File: src/rtl/vec_alu_sequencer.sv
// Vector ALU sequencer: accepts one vector request, walks it element by element through
// a shared scalar ALU lane, and returns the collected results and flags as one response.
module vec_alu_slot #(
    parameter int WIDTH = 8
) (
    input  logic             clk,
    input  logic             rst,
    input  logic             clr,
    input  logic             we,
    input  logic [WIDTH-1:0] d_result,
    input  logic [3:0]       d_flags,
    output logic [WIDTH-1:0] q_result,
    output logic [3:0]       q_flags
);
    always_ff @(posedge clk or posedge rst) begin
        if (rst) begin
            q_result <= '0;
            q_flags  <= '0;
        end else if (clr) begin
            q_result <= '0;
            q_flags  <= '0;
        end else if (we) begin
            q_result <= d_result;
            q_flags  <= d_flags;
        end
    end
endmodule

module vec_alu_sequencer #(
    parameter int WIDTH = 8,
    parameter int VLEN  = 4
) (
    input  logic                  clk,
    input  logic                  rst,
    input  logic                  req_valid,
    output logic                  req_ready,
    input  logic [2:0]            req_opcode,
    input  logic [VLEN*WIDTH-1:0] req_a,
    input  logic [VLEN*WIDTH-1:0] req_b,
    input  logic [VLEN*WIDTH-1:0] req_c,
    output logic [WIDTH-1:0]      alu_a,
    output logic [WIDTH-1:0]      alu_b,
    output logic [WIDTH-1:0]      alu_c,
    output logic [2:0]            alu_opcode,
    output logic [$clog2(VLEN)-1:0] alu_lane,
    input  logic [WIDTH-1:0]      alu_result,
    input  logic [3:0]            alu_flags,
    output logic                  resp_valid,
    input  logic                  resp_ready,
    output logic [VLEN*WIDTH-1:0] resp_data,
    output logic [VLEN*4-1:0]     resp_lane_flags,
    output logic [3:0]            resp_flags,
    output logic                  resp_err,
    output logic                  busy
);
    localparam int IDXW = $clog2(VLEN);

    localparam logic [1:0] S_IDLE = 2'd0;
    localparam logic [1:0] S_RUN  = 2'd1;
    localparam logic [1:0] S_DONE = 2'd2;

    localparam logic [2:0] OP_NOP = 3'b011;

    typedef struct packed {
        logic [2:0]                  opcode;
        logic [VLEN-1:0][WIDTH-1:0]  a;
        logic [VLEN-1:0][WIDTH-1:0]  b;
        logic [VLEN-1:0][WIDTH-1:0]  c;
    } req_t;

    logic [1:0]                 state;
    logic [IDXW-1:0]            idx;
    req_t                       req_q;
    logic [VLEN-1:0][WIDTH-1:0] res_q;
    logic [VLEN-1:0][3:0]       flg_q;
    logic                       accept;
    logic                       run;
    logic                       op_ok;
    logic                       last;

    assign req_ready = (state == S_IDLE);
    assign busy      = (state != S_IDLE);
    assign accept    = req_valid && req_ready;
    assign run       = (state == S_RUN);
    assign last      = (idx == IDXW'(VLEN-1));
    assign op_ok     = (req_opcode == 3'b000) || (req_opcode == 3'b001) ||
                       (req_opcode == 3'b010) || (req_opcode == 3'b111);

    always_ff @(posedge clk or posedge rst) begin
        if (rst) begin
            state <= S_IDLE;
            idx   <= '0;
            req_q <= '0;
        end else begin
            case (state)
                S_IDLE: if (accept) begin
                    req_q <= '{opcode: req_opcode, a: req_a, b: req_b, c: req_c};
                    idx   <= '0;
                    state <= op_ok ? S_RUN : S_DONE;
                end
                S_RUN: begin
                    if (last) state <= S_DONE;
                    else      idx   <= idx + 1'b1;
                end
                S_DONE: if (resp_valid && resp_ready) state <= S_IDLE;
                default: state <= S_IDLE;
            endcase
        end
    end

    // One result slot per element; the slot whose index matches idx captures the ALU.
    for (genvar g = 0; g < VLEN; g++) begin : g_slot
        vec_alu_slot #(.WIDTH(WIDTH)) u_slot (
            .clk      (clk),
            .rst      (rst),
            .clr      (accept),
            .we       (run && (idx == IDXW'(g))),
            .d_result (alu_result),
            .d_flags  (alu_flags),
            .q_result (res_q[g]),
            .q_flags  (flg_q[g])
        );
    end

    assign alu_a      = run ? req_q.a[idx] : '0;
    assign alu_b      = run ? req_q.b[idx] : '0;
    assign alu_c      = run ? req_q.c[idx] : '0;
    assign alu_opcode = run ? req_q.opcode : OP_NOP;
    assign alu_lane   = run ? idx : '0;

    // resp_valid trails entry into DONE by one edge so the last slot write is visible.
    always_ff @(posedge clk or posedge rst) begin
        if (rst) begin
            resp_valid <= 1'b0;
            resp_err   <= 1'b0;
        end else begin
            if (accept) begin
                resp_valid <= 1'b0;
                resp_err   <= !op_ok;
            end else if (state == S_DONE && !resp_valid) begin
                resp_valid <= 1'b1;
            end else if (resp_valid && resp_ready) begin
                resp_valid <= 1'b0;
            end
        end
    end

    assign resp_data       = res_q;
    assign resp_lane_flags = flg_q;

    // Aggregate {V,N,Z,C}: Z only when every element is zero, others if any element sets them.
    always_comb begin
        resp_flags = 4'b0010;
        for (int i = 0; i < VLEN; i++) begin
            resp_flags[0] = resp_flags[0] | flg_q[i][0];
            resp_flags[1] = resp_flags[1] & flg_q[i][1];
            resp_flags[2] = resp_flags[2] | flg_q[i][2];
            resp_flags[3] = resp_flags[3] | flg_q[i][3];
        end
    end
endmodule
File: config.mk
export PLATFORM = ihp-sg13g2
export DESIGN_NAME = vec_alu_sequencer
export DESIGN_NICKNAME = d
export VERILOG_FILES = /design/src/rtl/vec_alu_sequencer.sv
export SDC_FILE = /design/constraint.sdc
export NUM_CORES = 1
export LEC_CHECK = 0
export BUFFER_PORTS_ARGS = -buffer_cell sg13g2_buf_4
export CORE_UTILIZATION = 45
export CTS_CLUSTER_DIAMETER = 80
export DETAILED_ROUTE_END_ITERATION = 8
export HOLD_SLACK_MARGIN = 0.05
export PLACE_DENSITY_LB_ADDON = 0.2
export SYNTH_ARGS = -nofsm -noshare
export SYNTH_HDL_FRONTEND = slang
export SYNTH_SLANG_ARGS = --single-unit
File: constraint.sdc
create_clock -name clk -period 3.7 [get_ports clk]
set_input_delay 0.185 -clock clk [delete_from_list [all_inputs] [get_ports clk]]
set_output_delay 0.185 -clock clk [all_outputs]
set_load 0.02 [all_outputs]
After elaboration in Yosys (flattened, before gate mapping):

Cells that the tools add are included.

* add/sub/neg operators: 1
* multiply operators: 0
* divide/modulo/power cells: 0
* order comparisons: 1
* equality and inequality tests: 12
* shift operators: 0
* muxes and demuxes: 38
* bitwise gates (word level): 12
* reduce and logical (&&, ||, !) cells: 25

Operator list (number)
* two-way mux 8 bit: 14
* binary-select mux 8 bit (select 2 bit): 3
* two-way mux 4 bit: 8
* two-way mux 2 bit: 7
* nonzero test 2 bit: 6
* bitwise OR 1 bit: 9
* logical AND 1 bit: 7
* == test 2 bit (second input constant): 3
* one-hot mux 2 bit (3 select lines): 1
* AND reduction 3 bit: 2
* == test 2 x 1 -> 1 bit (second input constant): 2
* zero test 2 bit: 2
* != test 2 x 1 -> 1 bit (second input constant): 2
* != test 2 bit (second input constant): 2
* one-hot mux 2 bit (2 select lines): 1
* AND 1 bit: 3
* == test 3 x 1 -> 1 bit (second input constant): 1
* == test 3 x 2 -> 1 bit (second input constant): 1
* == test 3 bit (second input constant): 1
* zero test 3 bit: 1
* logical OR 1 bit: 3
* less-than comparator 2 x 3 -> 1 bit (second input constant): 1
* two-way mux 1 bit: 3
* two-way mux 3 bit: 1
* other kinds (4): 5

* flip-flop bits (word level): 153
* bits in latches: 0
* memory bits (writable): 0
* bits in read-only memories: 0
* input port bits: 115
* word-level logic and storage cells: 114
* memories: 0

Longest topological paths before layout:

Gate-level depths: netlist of the first run.

* depth in word-level cells: 7
* gate-level depth with buffers: 7

Hierarchy:

Synthesis of the first run repeated with hierarchy kept, for this count alone.

* cells, all modules: 525
* area, all modules: 12998.3 um^2

Modules (own cells, without submodules)
* vec_alu_sequencer: times used 1, cells an instance 317, area an instance 9006.6 um^2, seq. area each 5143.8 um^2
* vec_alu_slot: times used 4, cells an instance 52, area an instance 997.9 um^2, seq. area each 587.9 um^2

Worst setup path before layout of the first run:

Ideal clock, no wire load.

* path type: register -> register
* start point: reg state[0]
* end point: reg resp_err
* setup time: 122 ps
* arrival: 891 ps
* data required time: 3578 ps
* path slack: 2687 ps
* cell stages (with the launch flop): 8
* period minus slack after synthesis: 1013 ps
* path through: dfrbpq_1 > buf_8 > nor2_2 > and2_1 > buf_8 > buf_16 > buf_16 > mux2_1

* word-level cells in the longest chain between the ends: 2

RTL lines
* start, declared: line 71 `logic [1:0] state;`
* start signal, assigned: line 99 `state <= op_ok ? S_RUN : S_DONE;`
* zero test 2 bit: line 81 `assign req_ready = (state == S_IDLE);`
* net req_ready: line 36 `output logic req_ready,`
* logical AND 1 bit: line 83 `assign accept = req_valid && req_ready;`
* end signal, assigned: line 139 `resp_err <= !op_ok;`
* end, declared: line 53 `output logic resp_err,`

The timed path passes the listed nets, and every way through them passes these cells.
A chain may end at the register's enable or synchronous reset.

Worst setup path in the final report of the first run:

* start point: reg idx[0]
* end point: out alu_a[5]

* word-level cells in the longest chain between the ends: 3

RTL lines
* start, declared: line 72 `logic [IDXW-1:0] idx;`
* start signal, assigned: line 103 `else idx <= idx + 1'b1;`
* binary-select mux 8 bit (select 2 bit): line 125 `assign alu_a = run ? req_q.a[idx] : '0;`
* two-way mux 8 bit (implied by the code): line 125
* two-way mux 8 bit: line 125
* end, declared: line 41 `output logic [WIDTH-1:0] alu_a,`

No other way between the ends. The select of a mux whose other input is x is not followed.

==> flow_summary_export.csv, run 1 <==
group,metric,value,unit
outcome,status,"complete, but fails checks",
outcome,failed_checks,"max-fanout violations",
critical_path,r2r_setup_slack,2.00,ns
yosys,syn_area_per_cell,24.14,um^2
grt,overflow,0,
detailed_routing,avgRoutedWirePerCell,31.65,um
yosys,netlist_top_cells_area,"dfrbpq_1 57%, mux2_1 14%, mux4_1 7.0%, a21oi_1 3.5%, o21ai_1 3.5%",
detailed_routing,routed_wl,29660,um
critical_path,path_cells,"buf_1, buf_1, mux4_1, and2_1, buf_4",
grt,metal3_usage,15.21,%
min_path,whs_path_depth,4,
critical_path,slowest_stage,"dfrbpq_1",
yosys,synth_cell_types,28,
timing,slew-limit-headroom,85.84,%
floorplan,die_h,205.4,um
floorplan,die-area,0.04218,mm^2
detailed_routing,vias,5596,
yosys,ys_warn_count,1,
cts,clk_latency,0.37,ns
pwr,ir_worst_vdd,0.008162,V
critical_path,crit_buf_inv,3,
timing,drv_fanout,1,
yosys,ys_seq_elements,153,
timing,fin_skew,0.007162,ns
critical_path,cpMostUsedCell,"buf_1",
yosys,synth_area_leader_cell,"dfrbpq_1",
cts,cts_tree,"done",
grt,metal4_usage,0,%
floorplan,rows,44,
min_path,hp-class,"in -> reg",
cts,cts_made_buffers,49,
finish,final_core_util,67.30,%
detailed_routing,firstDrtPassIters,4,
critical_path,arrival,1.82,ns
cts,cts_sinks,153,
floorplan,nWellTaps,0,
yosys,syn-cell-area,0.01306,mm^2
floorplan,core_area,0.02826,mm^2
min_path,min_from,"req_valid",
critical_path,rr_startpoint,"state[0]",
grt,grt_use_metal2,23.80,%
yosys,syn_nets,656,
grt,antenna_found_initial,0,
timing,setup_viol,0,
detailed_routing,drc_errors,0,
critical_path,crit_family,"buffers and inverters",
critical_path,max_stage_delay,0.35,ns
yosys,synth_top_area_share,57.38,%
yosys,synthCells,541,
timing,fin_setup_tns,0,ns
cts,clock_path_buffers,3,
yosys,yosysSeqAreaShare,57.38,%
grt,grt_pass1_vias,6298,
cts,postCtsSetupBuffers,0,
critical_path,start_kind,"register",
grt,busiest_layer,"Metal2",
cts,htreeDepth,5,
place,hpwl,22170,um
finish,final_nets,1047,
grt,grt_max_degree,17,
floorplan,pin_count,200,
place,io_buffer_count,199,
detailed_routing,ant_nets,0,
cts,cts_root_buffer,"buf_8",
pwr,cellLeakagePower,788.9,nW
timing,finalHoldViolCount,0,
timing,slew_violations,0,
finish,syn2layout_area_growth,45.60,%
grt,grt_pass1_wl,45830,um
critical_path,critical_path_class,"reg -> out",
finish,drive_gt1_share,26.89,%
floorplan,die_w,205.4,um
cts,clk_pin_slew,0.02,ns
critical_path,r2r_end,"g_slot[3].u_slot.q_result[6]",
finish,antenna_cells,0,
timing,period_share,54.10,%
place,gp_congestion,0.5771,
timing,setup_slack,1.698,ns
critical_path,crit_fanout,8,
timing,worstMarginPinSlew,0.3550,ns
run,max-cap-violations,0,
critical_path,ff2ff_path_depth,7,
grt,grt_use_total,9.533,%
timing,fin_crit,2.002,ns
critical_path,cp.required,3.51,ns
min_path,hold_end,"idx[0]",
floorplan,start_util,46.22,%
timing,max_freq,499.6,MHz
critical_path,endpoint_kind,"output port",
detailed_routing,drt_iter0_markers,334,
pwr,power_density,398.0,mW/mm^2
detailed_routing,via_per_inst,5.972,
place,preCtsSetupSlack,2.054,ns
timing,rsz0062_at_grt,"false",
pwr,power.total,7.569,mW
what timing repair did:
item / in CTS / in global routing
resized for setup: 0 / 0
hold endpoints to repair: 148 / 1
hold buffers: 111 / 1
state kept, by name, summed over array words and instances, names as in the netlist:
signal / flops
idx: 2
g_slot.u_slot.q_flags: 16
resp_valid: 1
resp_err: 1
req_q: 99
g_slot.u_slot.q_result: 32
state: 2
per-stage QoR:
step / hold WS (ns) / cell area [um^2] / cells
global route: 0.1004 / 19020 / 937
floorplan: 0.2891 / 13060 / 541
detailed placement: 0.3035 / 15650 / 769
CTS: 0.05621 / 19000 / 936
global placement: 0.3030 / 15650 / 769
finish: 0.1101 / 19020 / 937
worst max path at each step:
| stage | slack [ns] | to | cells after the start | start |
|---|---|---|---|---|
| floorplan | 0.70 | g_slot[0].u_slot.q_flags[0] | 1 | rst |
| global placement | 2.09 | alu_a[6] | 5 | idx[0] |
| detailed placement | 2.05 | alu_a[4] | 5 | idx[0] |
| CTS | 1.65 | alu_a[4] | 5 | idx[0] |
| global route | 1.56 | alu_a[5] | 5 | idx[0] |
| finish | 1.70 | alu_a[5] | 5 | idx[0] |
cell usage after synthesis (all sizes together):
cell / instances
dfrbpq: 153
mux2: 100
buf: 52
a21oi: 51
o21ai: 51
nand3: 48
and2: 28
mux4: 24
nand2b: 6
nand2: 5
nor2: 5
inv: 4
nor2b: 4
or4: 3
a21o: 1
a22oi: 1
and4: 1
nand3b: 1
or2: 1
xnor2: 1
xor2: 1
cells in the final DEF (no fill, tap or decap), drive strengths merged:
master / instances
and4: 1
xnor2: 1
o21ai: 51
mux2: 100
nand3: 48
a21o: 1
inv: 11
nand2b: 6
nor2: 5
xor2: 1
dfrbpq: 153
a21oi: 51
a22oi: 1
mux4: 24
dlygate4sd3: 112
buf: 329
or4: 3
and2: 28
or2: 1
nand2: 5
nand3b: 1
nor2b: 4
cell type report:
type | count | area, um^2
multi-input cells | 332 | 4652
flip-flops and latches | 153 | 7495
fillers | 1203 | 9243
repair buffers | 392 | 5307
clock inverters | 7 | 38.10
clock buffers | 49 | 1504
inverters | 4 | 21.77
routing by layer:
metal | wire [um] | up-vias
Metal5 | 34 | -
Metal2 | 15890 | 2628
Metal4 | 462 | 2
Metal3 | 13270 | 74
Metal1 | - | 2892
cell families (layout without fill, tap and decap cells):
logic type	Yosys count	in the layout	synth area share, %
compound gates	104	104	7.265
mux	124	124	20.89
buf+inv	56	452	7.001
flops	153	153	57.38
simple gates	102	102	7.237
xor+xnor	2	2	0.2223
power by group:
group          internal (mW)  switching, mW
combinational           1.25          0.965
clock                   1.29          0.565
sequential              3.21          0.291
worst register-to-register path: stages (launching register included):
cell and delay (ns):
dfrbpq_1 0.24, nor2b_1 0.30, buf_1 0.22, buf_1 0.20, buf_1 0.19, buf_1 0.19, nand3_1 0.14, a21oi_1 0.10
(Power assumes the default switching activity.)
==> run 2: changes to the inputs <==
clock period = 1.61 ns   (was 3.7 ns; I/O delays follow)
==> run 2 against run 1 <==
The flow still finishes with violations (max-fanout violations). Clock power increased by 130%. Setup slack worse by 1.6 ns. Design area grew 1.3%. Via count up 1.6%. Critical path depth is 1 higher. Combinational power increased by 140%. Count of clock-buffer cells in the layout stayed put. Die area is the same. Routed wire length grew 3.3%. Clock skew decreased by 0.0025 ns. Sequential power up 130%. Sequential share of layout area down 0.49 points. Largest cell class unchanged. Highest routed layer unchanged.
==> flow_summary_export.csv, run 2 (synthesized netlist as in run 1, its figures left out) <==
group,metric,value,unit
outcome,status,"complete, but fails checks",
outcome,failed_checks,"max-fanout violations",
floorplan,start_util,46.22,%
grt,grt_pass1_vias,6314,
finish,largest_register,"req_q",
finish,final_nets,1066,
cts,htreeDepth,5,
grt,grt_max_degree,17,
floorplan,die_h,205.4,um
critical_path,crit_family,"buffers and inverters",
finish,fillers,1193,
cts,clk_latency,0.37,ns
critical_path,r2r_setup_slack,0.29,ns
critical_path,endpoint_kind,"output port",
floorplan,die_w,205.4,um
critical_path,start_kind,"register",
finish,drive_gt1_share,28.66,%
finish,syn2layout_area_growth,47.45,%
timing,slew_violations,0,
timing,worstMarginPinSlew,0.3029,ns
timing,finalHoldViolCount,0,
min_path,hp-class,"in -> async",
floorplan,nWellTaps,0,
cts,cts_sinks,153,
detailed_routing,drt_iter0_markers,278,
floorplan,die-area,0.04218,mm^2
finish,multi_input_area,0.004656,mm^2
cts,cts_tree,"done",
finish,largest_register_ffs,99,
detailed_routing,vias,5685,
floorplan,core_area,0.02826,mm^2
finish,antenna_cells,0,
pwr,cellLeakagePower,776.3,nW
run,max-cap-violations,0,
cts,cts_made_buffers,49,
timing,slew-limit-headroom,87.92,%
place,post_dp_cell_area,0.01586,mm^2
critical_path,max_stage_delay,0.25,ns
timing,fin_crit,1.470,ns
timing,setup_viol,0,
place,gp_congestion,0.5619,
detailed_routing,ant_nets,0,
pwr,power.total,17.52,mW
critical_path,path_cells,"nor2b_2, buf_8, buf_1, buf_2, and2_1, buf_4",
critical_path,critical_path_class,"reg -> out",
timing,drv_fanout,1,
grt,antenna_found_initial,0,
detailed_routing,via_per_inst,5.947,
finish,layout_common_cells,"200 x buf_4, 153 x dfrbpq_1, 113 x dlygate4sd3_1, 100 x mux2_1, 78 x buf_1",
cts,clock_path_buffers,3,
grt,grt_pass1_wl,46450,um
timing,fin_setup_tns,0,ns
floorplan,pin_count,200,
pwr,ir_worst_vdd,0.007874,V
detailed_routing,drc_errors,0,
grt,grt_use_total,9.697,%
place,io_buffer_count,199,
critical_path,arrival,1.39,ns
finish,register_area,0.007495,mm^2
critical_path,cp.required,1.53,ns
place,numPlacedInstances,787,
timing,period_share,91.31,%
timing,rsz0062_at_grt,"false",
pwr,power_density,909.9,mW/mm^2
timing,fin_skew,0.004649,ns
finish,finalNonFillerCells,956,
place,hpwl,22180,um
finish,final_common_cell,"buf_4",
grt,overflow,0,
detailed_routing,firstDrtPassIters,4,
cts,postCtsSetupBuffers,0,
detailed_routing,avgRoutedWirePerCell,32.04,um
critical_path,crit_fanout,8,
detailed_routing,routed_wl,30630,um
floorplan,rows,44,
cts,clk_pin_slew,0.03,ns
cts,cts_root_buffer,"buf_8",
timing,max_freq,680.2,MHz
finish,final_area,0.01926,mm^2
critical_path,slowest_stage,"dfrbpq_1",
finish,reg_top3,"req_q: 99 flops, g_slot.u_slot.q_result: 32 flops, g_slot.u_slot.q_flags: 16 flops",
critical_path,crit_buf_inv,4,
[run 2: cell count changes in the layout (fill, tap and decap cells not counted)]
| cell | before | now |
|---|---|---|
| inv_1 | 11 | 10 |
| buf_2 | 1 | 17 |
| inv_4 | 0 | 1 |
| nor2b_1 | 4 | 3 |
| buf_8 | 33 | 36 |
| dlygate4sd3_1 | 112 | 113 |
| buf_1 | 80 | 78 |
| nor2b_2 | 0 | 1 |
| buf_4 | 199 | 200 |
[run 2: where the power goes]
part	internal (mW)	total [mW]	switching, mW
registers	7.39	8.02	0.631
logic	2.98	5.27	2.28
clock network	2.95	4.24	1.28
[run 2: per-layer routing]
metal / wire [um] / global-route usage (%)
Metal2: 16770 / 24.88
Metal3: 13190 / 14.96
Metal4: 658 / 0
Metal5: 16 / 0
[run 2: layout make-up]
cell class | count | area share (%)
repair buffers | 411 | 28.76
flip-flops and latches | 153 | 38.92
multi-input cells | 332 | 24.17
clock inverters | 7 | 0.1978
inverters | 4 | 0.1413
clock buffers | 49 | 7.810
[run 2: repair_timing]
action,in CTS,in global routing
setup endpoints to repair,0,16
gates resized for setup,0,6
endpoints found under the hold margin,152,0
hold buffers,113,0
[run 2: per-stage QoR]
stage	hold WS, ns	worst slack [ns]	util, %
after CTS	0.1050	0.02178	68.10
after global placement	0.2724	0.4298	56.07
after global routing	0.1148	0.02454	68.15
after floorplan	0.1846	0.5967	-
final	0.1139	0.1399	68.15
after detailed placement	0.2700	0.2776	56.12
[run 2: worst paths after layout]
path | startpoint | endpoint | cells after the start
hold / removal | rst | g_slot[0].u_slot.q_flags[3] | 3
setup reg to reg | state[0] | req_q[87] | 6
hold reg to reg | g_slot[2].u_slot.q_result[4] | g_slot[2].u_slot.q_result[4] | 2
min in group clk | req_b[20] | req_q[52] | 3
max in group asynchronous | rst | req_q[53] | 5
setup / recovery | state[0] | alu_a[6] | 6
[run 2: worst reg2reg max path: cells and delay by family, from the launching register on]
family | cells | stage delay (ns)
buf+inv | 3 | 0.42
flops | 1 | 0.23
mux | 1 | 0.21
simple gates | 2 | 0.34
==> run 3: changes to the inputs <==
clock period = 1.3 ns   (was 1.61 ns; I/O delays follow)
==> run 3 against run 2 <==
The run still ends with max-fanout violations unresolved. Clock power is 24% higher. Total power is 25% higher. Via count shrank 0.55%. Clock skew decreased by 0.00073 ns. Sequential power up 24%. Combinational power up 29%. Global-route usage down 0.10 points. Utilization increased by 0.95 points. Die area stayed put. Register-to-register slack got worse by 0.20 ns. Worst hold slack better by 0.15 ns. First-iteration DRC count increased by 38%. Critical path type unchanged.
==> flow_summary_export.csv, run 3 (synthesized netlist as in run 1, its figures left out) <==
group,metric,value,unit
critical_path,cp.required,1.24,ns
critical_path,ff2ff_path_depth,7,
timing,fin_setup_tns,0,ns
pwr,ir_worst_vdd,0.01679,V
finish,drive_gt1_share,30.68,%
timing,slew-limit-headroom,90.24,%
finish,layout_common_cells,"208 x buf_4, 149 x dfrbpq_1, 114 x dlygate4sd3_1, 100 x mux2_1, 70 x buf_1",
detailed_routing,drc_errors,0,
timing,period_share,95.43,%
critical_path,slowest_stage,"mux4_1",
detailed_routing,routed_wl,30240,um
cts,clock_path_buffers,3,
grt,grt_pass1_wl,45920,um
floorplan,nWellTaps,0,
run,max-cap-violations,0,
min_path,hp-class,"in -> reg",
finish,syn2layout_area_growth,49.51,%
timing,fin_crit,1.241,ns
finish,final_area,0.01953,mm^2
timing,rsz0062_at_grt,"true",
detailed_routing,via_per_inst,5.841,
pwr,power.total,21.97,mW
place,numPlacedInstances,791,
finish,finalNonFillerCells,968,
cts,htreeDepth,5,
grt,overflow,0,
cts,cts_sinks,153,
timing,fin_skew,0.003916,ns
detailed_routing,ant_nets,0,
floorplan,die_w,205.4,um
critical_path,arrival,1.18,ns
floorplan,pin_count,200,
grt,antenna_found_initial,0,
cts,clk_latency,0.37,ns
detailed_routing,firstDrtPassIters,4,
finish,final_nets,1078,
finish,final_common_cell,"buf_4",
detailed_routing,drt_iter0_markers,383,
timing,drv_fanout,1,
floorplan,start_util,46.22,%
timing,setup_viol,0,
outcome,failed_checks,"max-fanout violations",
finish,largest_register_ffs,99,
detailed_routing,avgRoutedWirePerCell,31.24,um
place,io_buffer_count,199,
cts,cts_root_buffer,"buf_8",
critical_path,critical_path_class,"reg -> out",
cts,cts_tree,"done",
critical_path,max_stage_delay,0.23,ns
grt,grt_use_total,9.593,%
floorplan,core_area,0.02826,mm^2
grt,grt_pass1_vias,6237,
cts,cts_made_buffers,49,
cts,clk_pin_slew,0.03,ns
min_path,whs_path_depth,4,
critical_path,endpoint_kind,"output port",
finish,largest_register,"req_q",
timing,finalHoldViolCount,0,
place,hpwl,22270,um
finish,antenna_cells,0,
place,post_dp_cell_area,0.01594,mm^2
critical_path,path_cells,"buf_8, buf_1, mux4_1, and2_1, buf_4",
critical_path,start_kind,"register",
finish,reg_top3,"req_q: 99 flops, g_slot.u_slot.q_result: 32 flops, g_slot.u_slot.q_flags: 16 flops",
floorplan,rows,44,
floorplan,die_h,205.4,um
outcome,status,"complete, but fails checks",
timing,slew_violations,0,
timing,worstMarginPinSlew,0.2447,ns
floorplan,die-area,0.04218,mm^2
detailed_routing,vias,5654,
pwr,power_density,1125,mW/mm^2
grt,grt_max_degree,17,
place,gp_congestion,0.5477,
pwr,cellLeakagePower,770.0,nW
timing,max_freq,806.0,MHz
critical_path,crit_fanout,5,
run 3: cell count changes in the layout (fill, tap and decap cells not counted), sizes merged:
cell,previous run,this run
buf,347,358
dlygate4sd3,113,114
run 3: routing by layer:
metal   up-vias  global-route usage [%]  wire length [um]
Metal5        -                       0                12
Metal1     2961                       -                 -
Metal3       75                   14.64             13020
Metal2     2614                   24.65             16870
Metal4        4                  0.1582               337
run 3: worst max-delay path, delay by kind of cell, from the launching register on:
kind / cells / cell delay (ns)
multiplexers: 1 / 0.23
AND/OR/NAND/NOR: 1 / 0.09
flip-flops: 1 / 0.22
buffers and inverters: 3 / 0.28
run 3: what timing repair did:
item | in CTS | in global routing
setup endpoints to repair | 25 | 24
hold buffers | 114 | 0
gates resized for setup | 24 | 4
gates cloned | 0 | 0
setup buffers | 4 | 3
hold endpoints to repair | 154 | 0
run 3: where the power goes:
| part | total, mW | internal [mW] | switching (mW) |
|---|---|---|---|
| combinational | 6.81 | 3.92 | 2.88 |
| sequential | 9.93 | 9.16 | 0.766 |
| clock | 5.24 | 3.66 | 1.58 |
| total | 22.0 | 16.7 | 5.23 |
run 3: per-stage QoR:
step                      hold WS [ns]  setup WS, ns  util (%)
final                           0.2688       0.05936     69.10
after global routing            0.2460      -0.01883     69.10
after CTS                       0.2435      0.002279     68.95
after detailed placement        0.2572        0.1387     56.41
after global placement          0.2550        0.1712     56.41
after floorplan                 0.1691        0.2867         -
run 3: layout make-up:
class | instances | area [um^2]
multi-input combinational | 332 | 4656
fill | 1149 | 8733
timing repair buffer | 423 | 5801
inverter | 4 | 27.22
sequential | 153 | 7503
clock inverter | 7 | 38.10
clock buffer | 49 | 1504
run 3: final timing paths:
| path | slack [ns] | end | from |
|---|---|---|---|
| hold / removal | 0.27 | g_slot[3].u_slot.q_flags[0] | alu_flags[0] |
| setup / recovery | 0.06 | alu_c[4] | idx[0] |
| min in group asynchronous | 0.44 | req_q[68] | rst |
| setup reg to reg | 0.09 | g_slot[0].u_slot.q_result[3] | state[0] |
| max in group asynchronous | 0.44 | req_q[45] | rst |
| hold reg to reg | 0.31 | g_slot[2].u_slot.q_result[0] | g_slot[2].u_slot.q_result[0] |
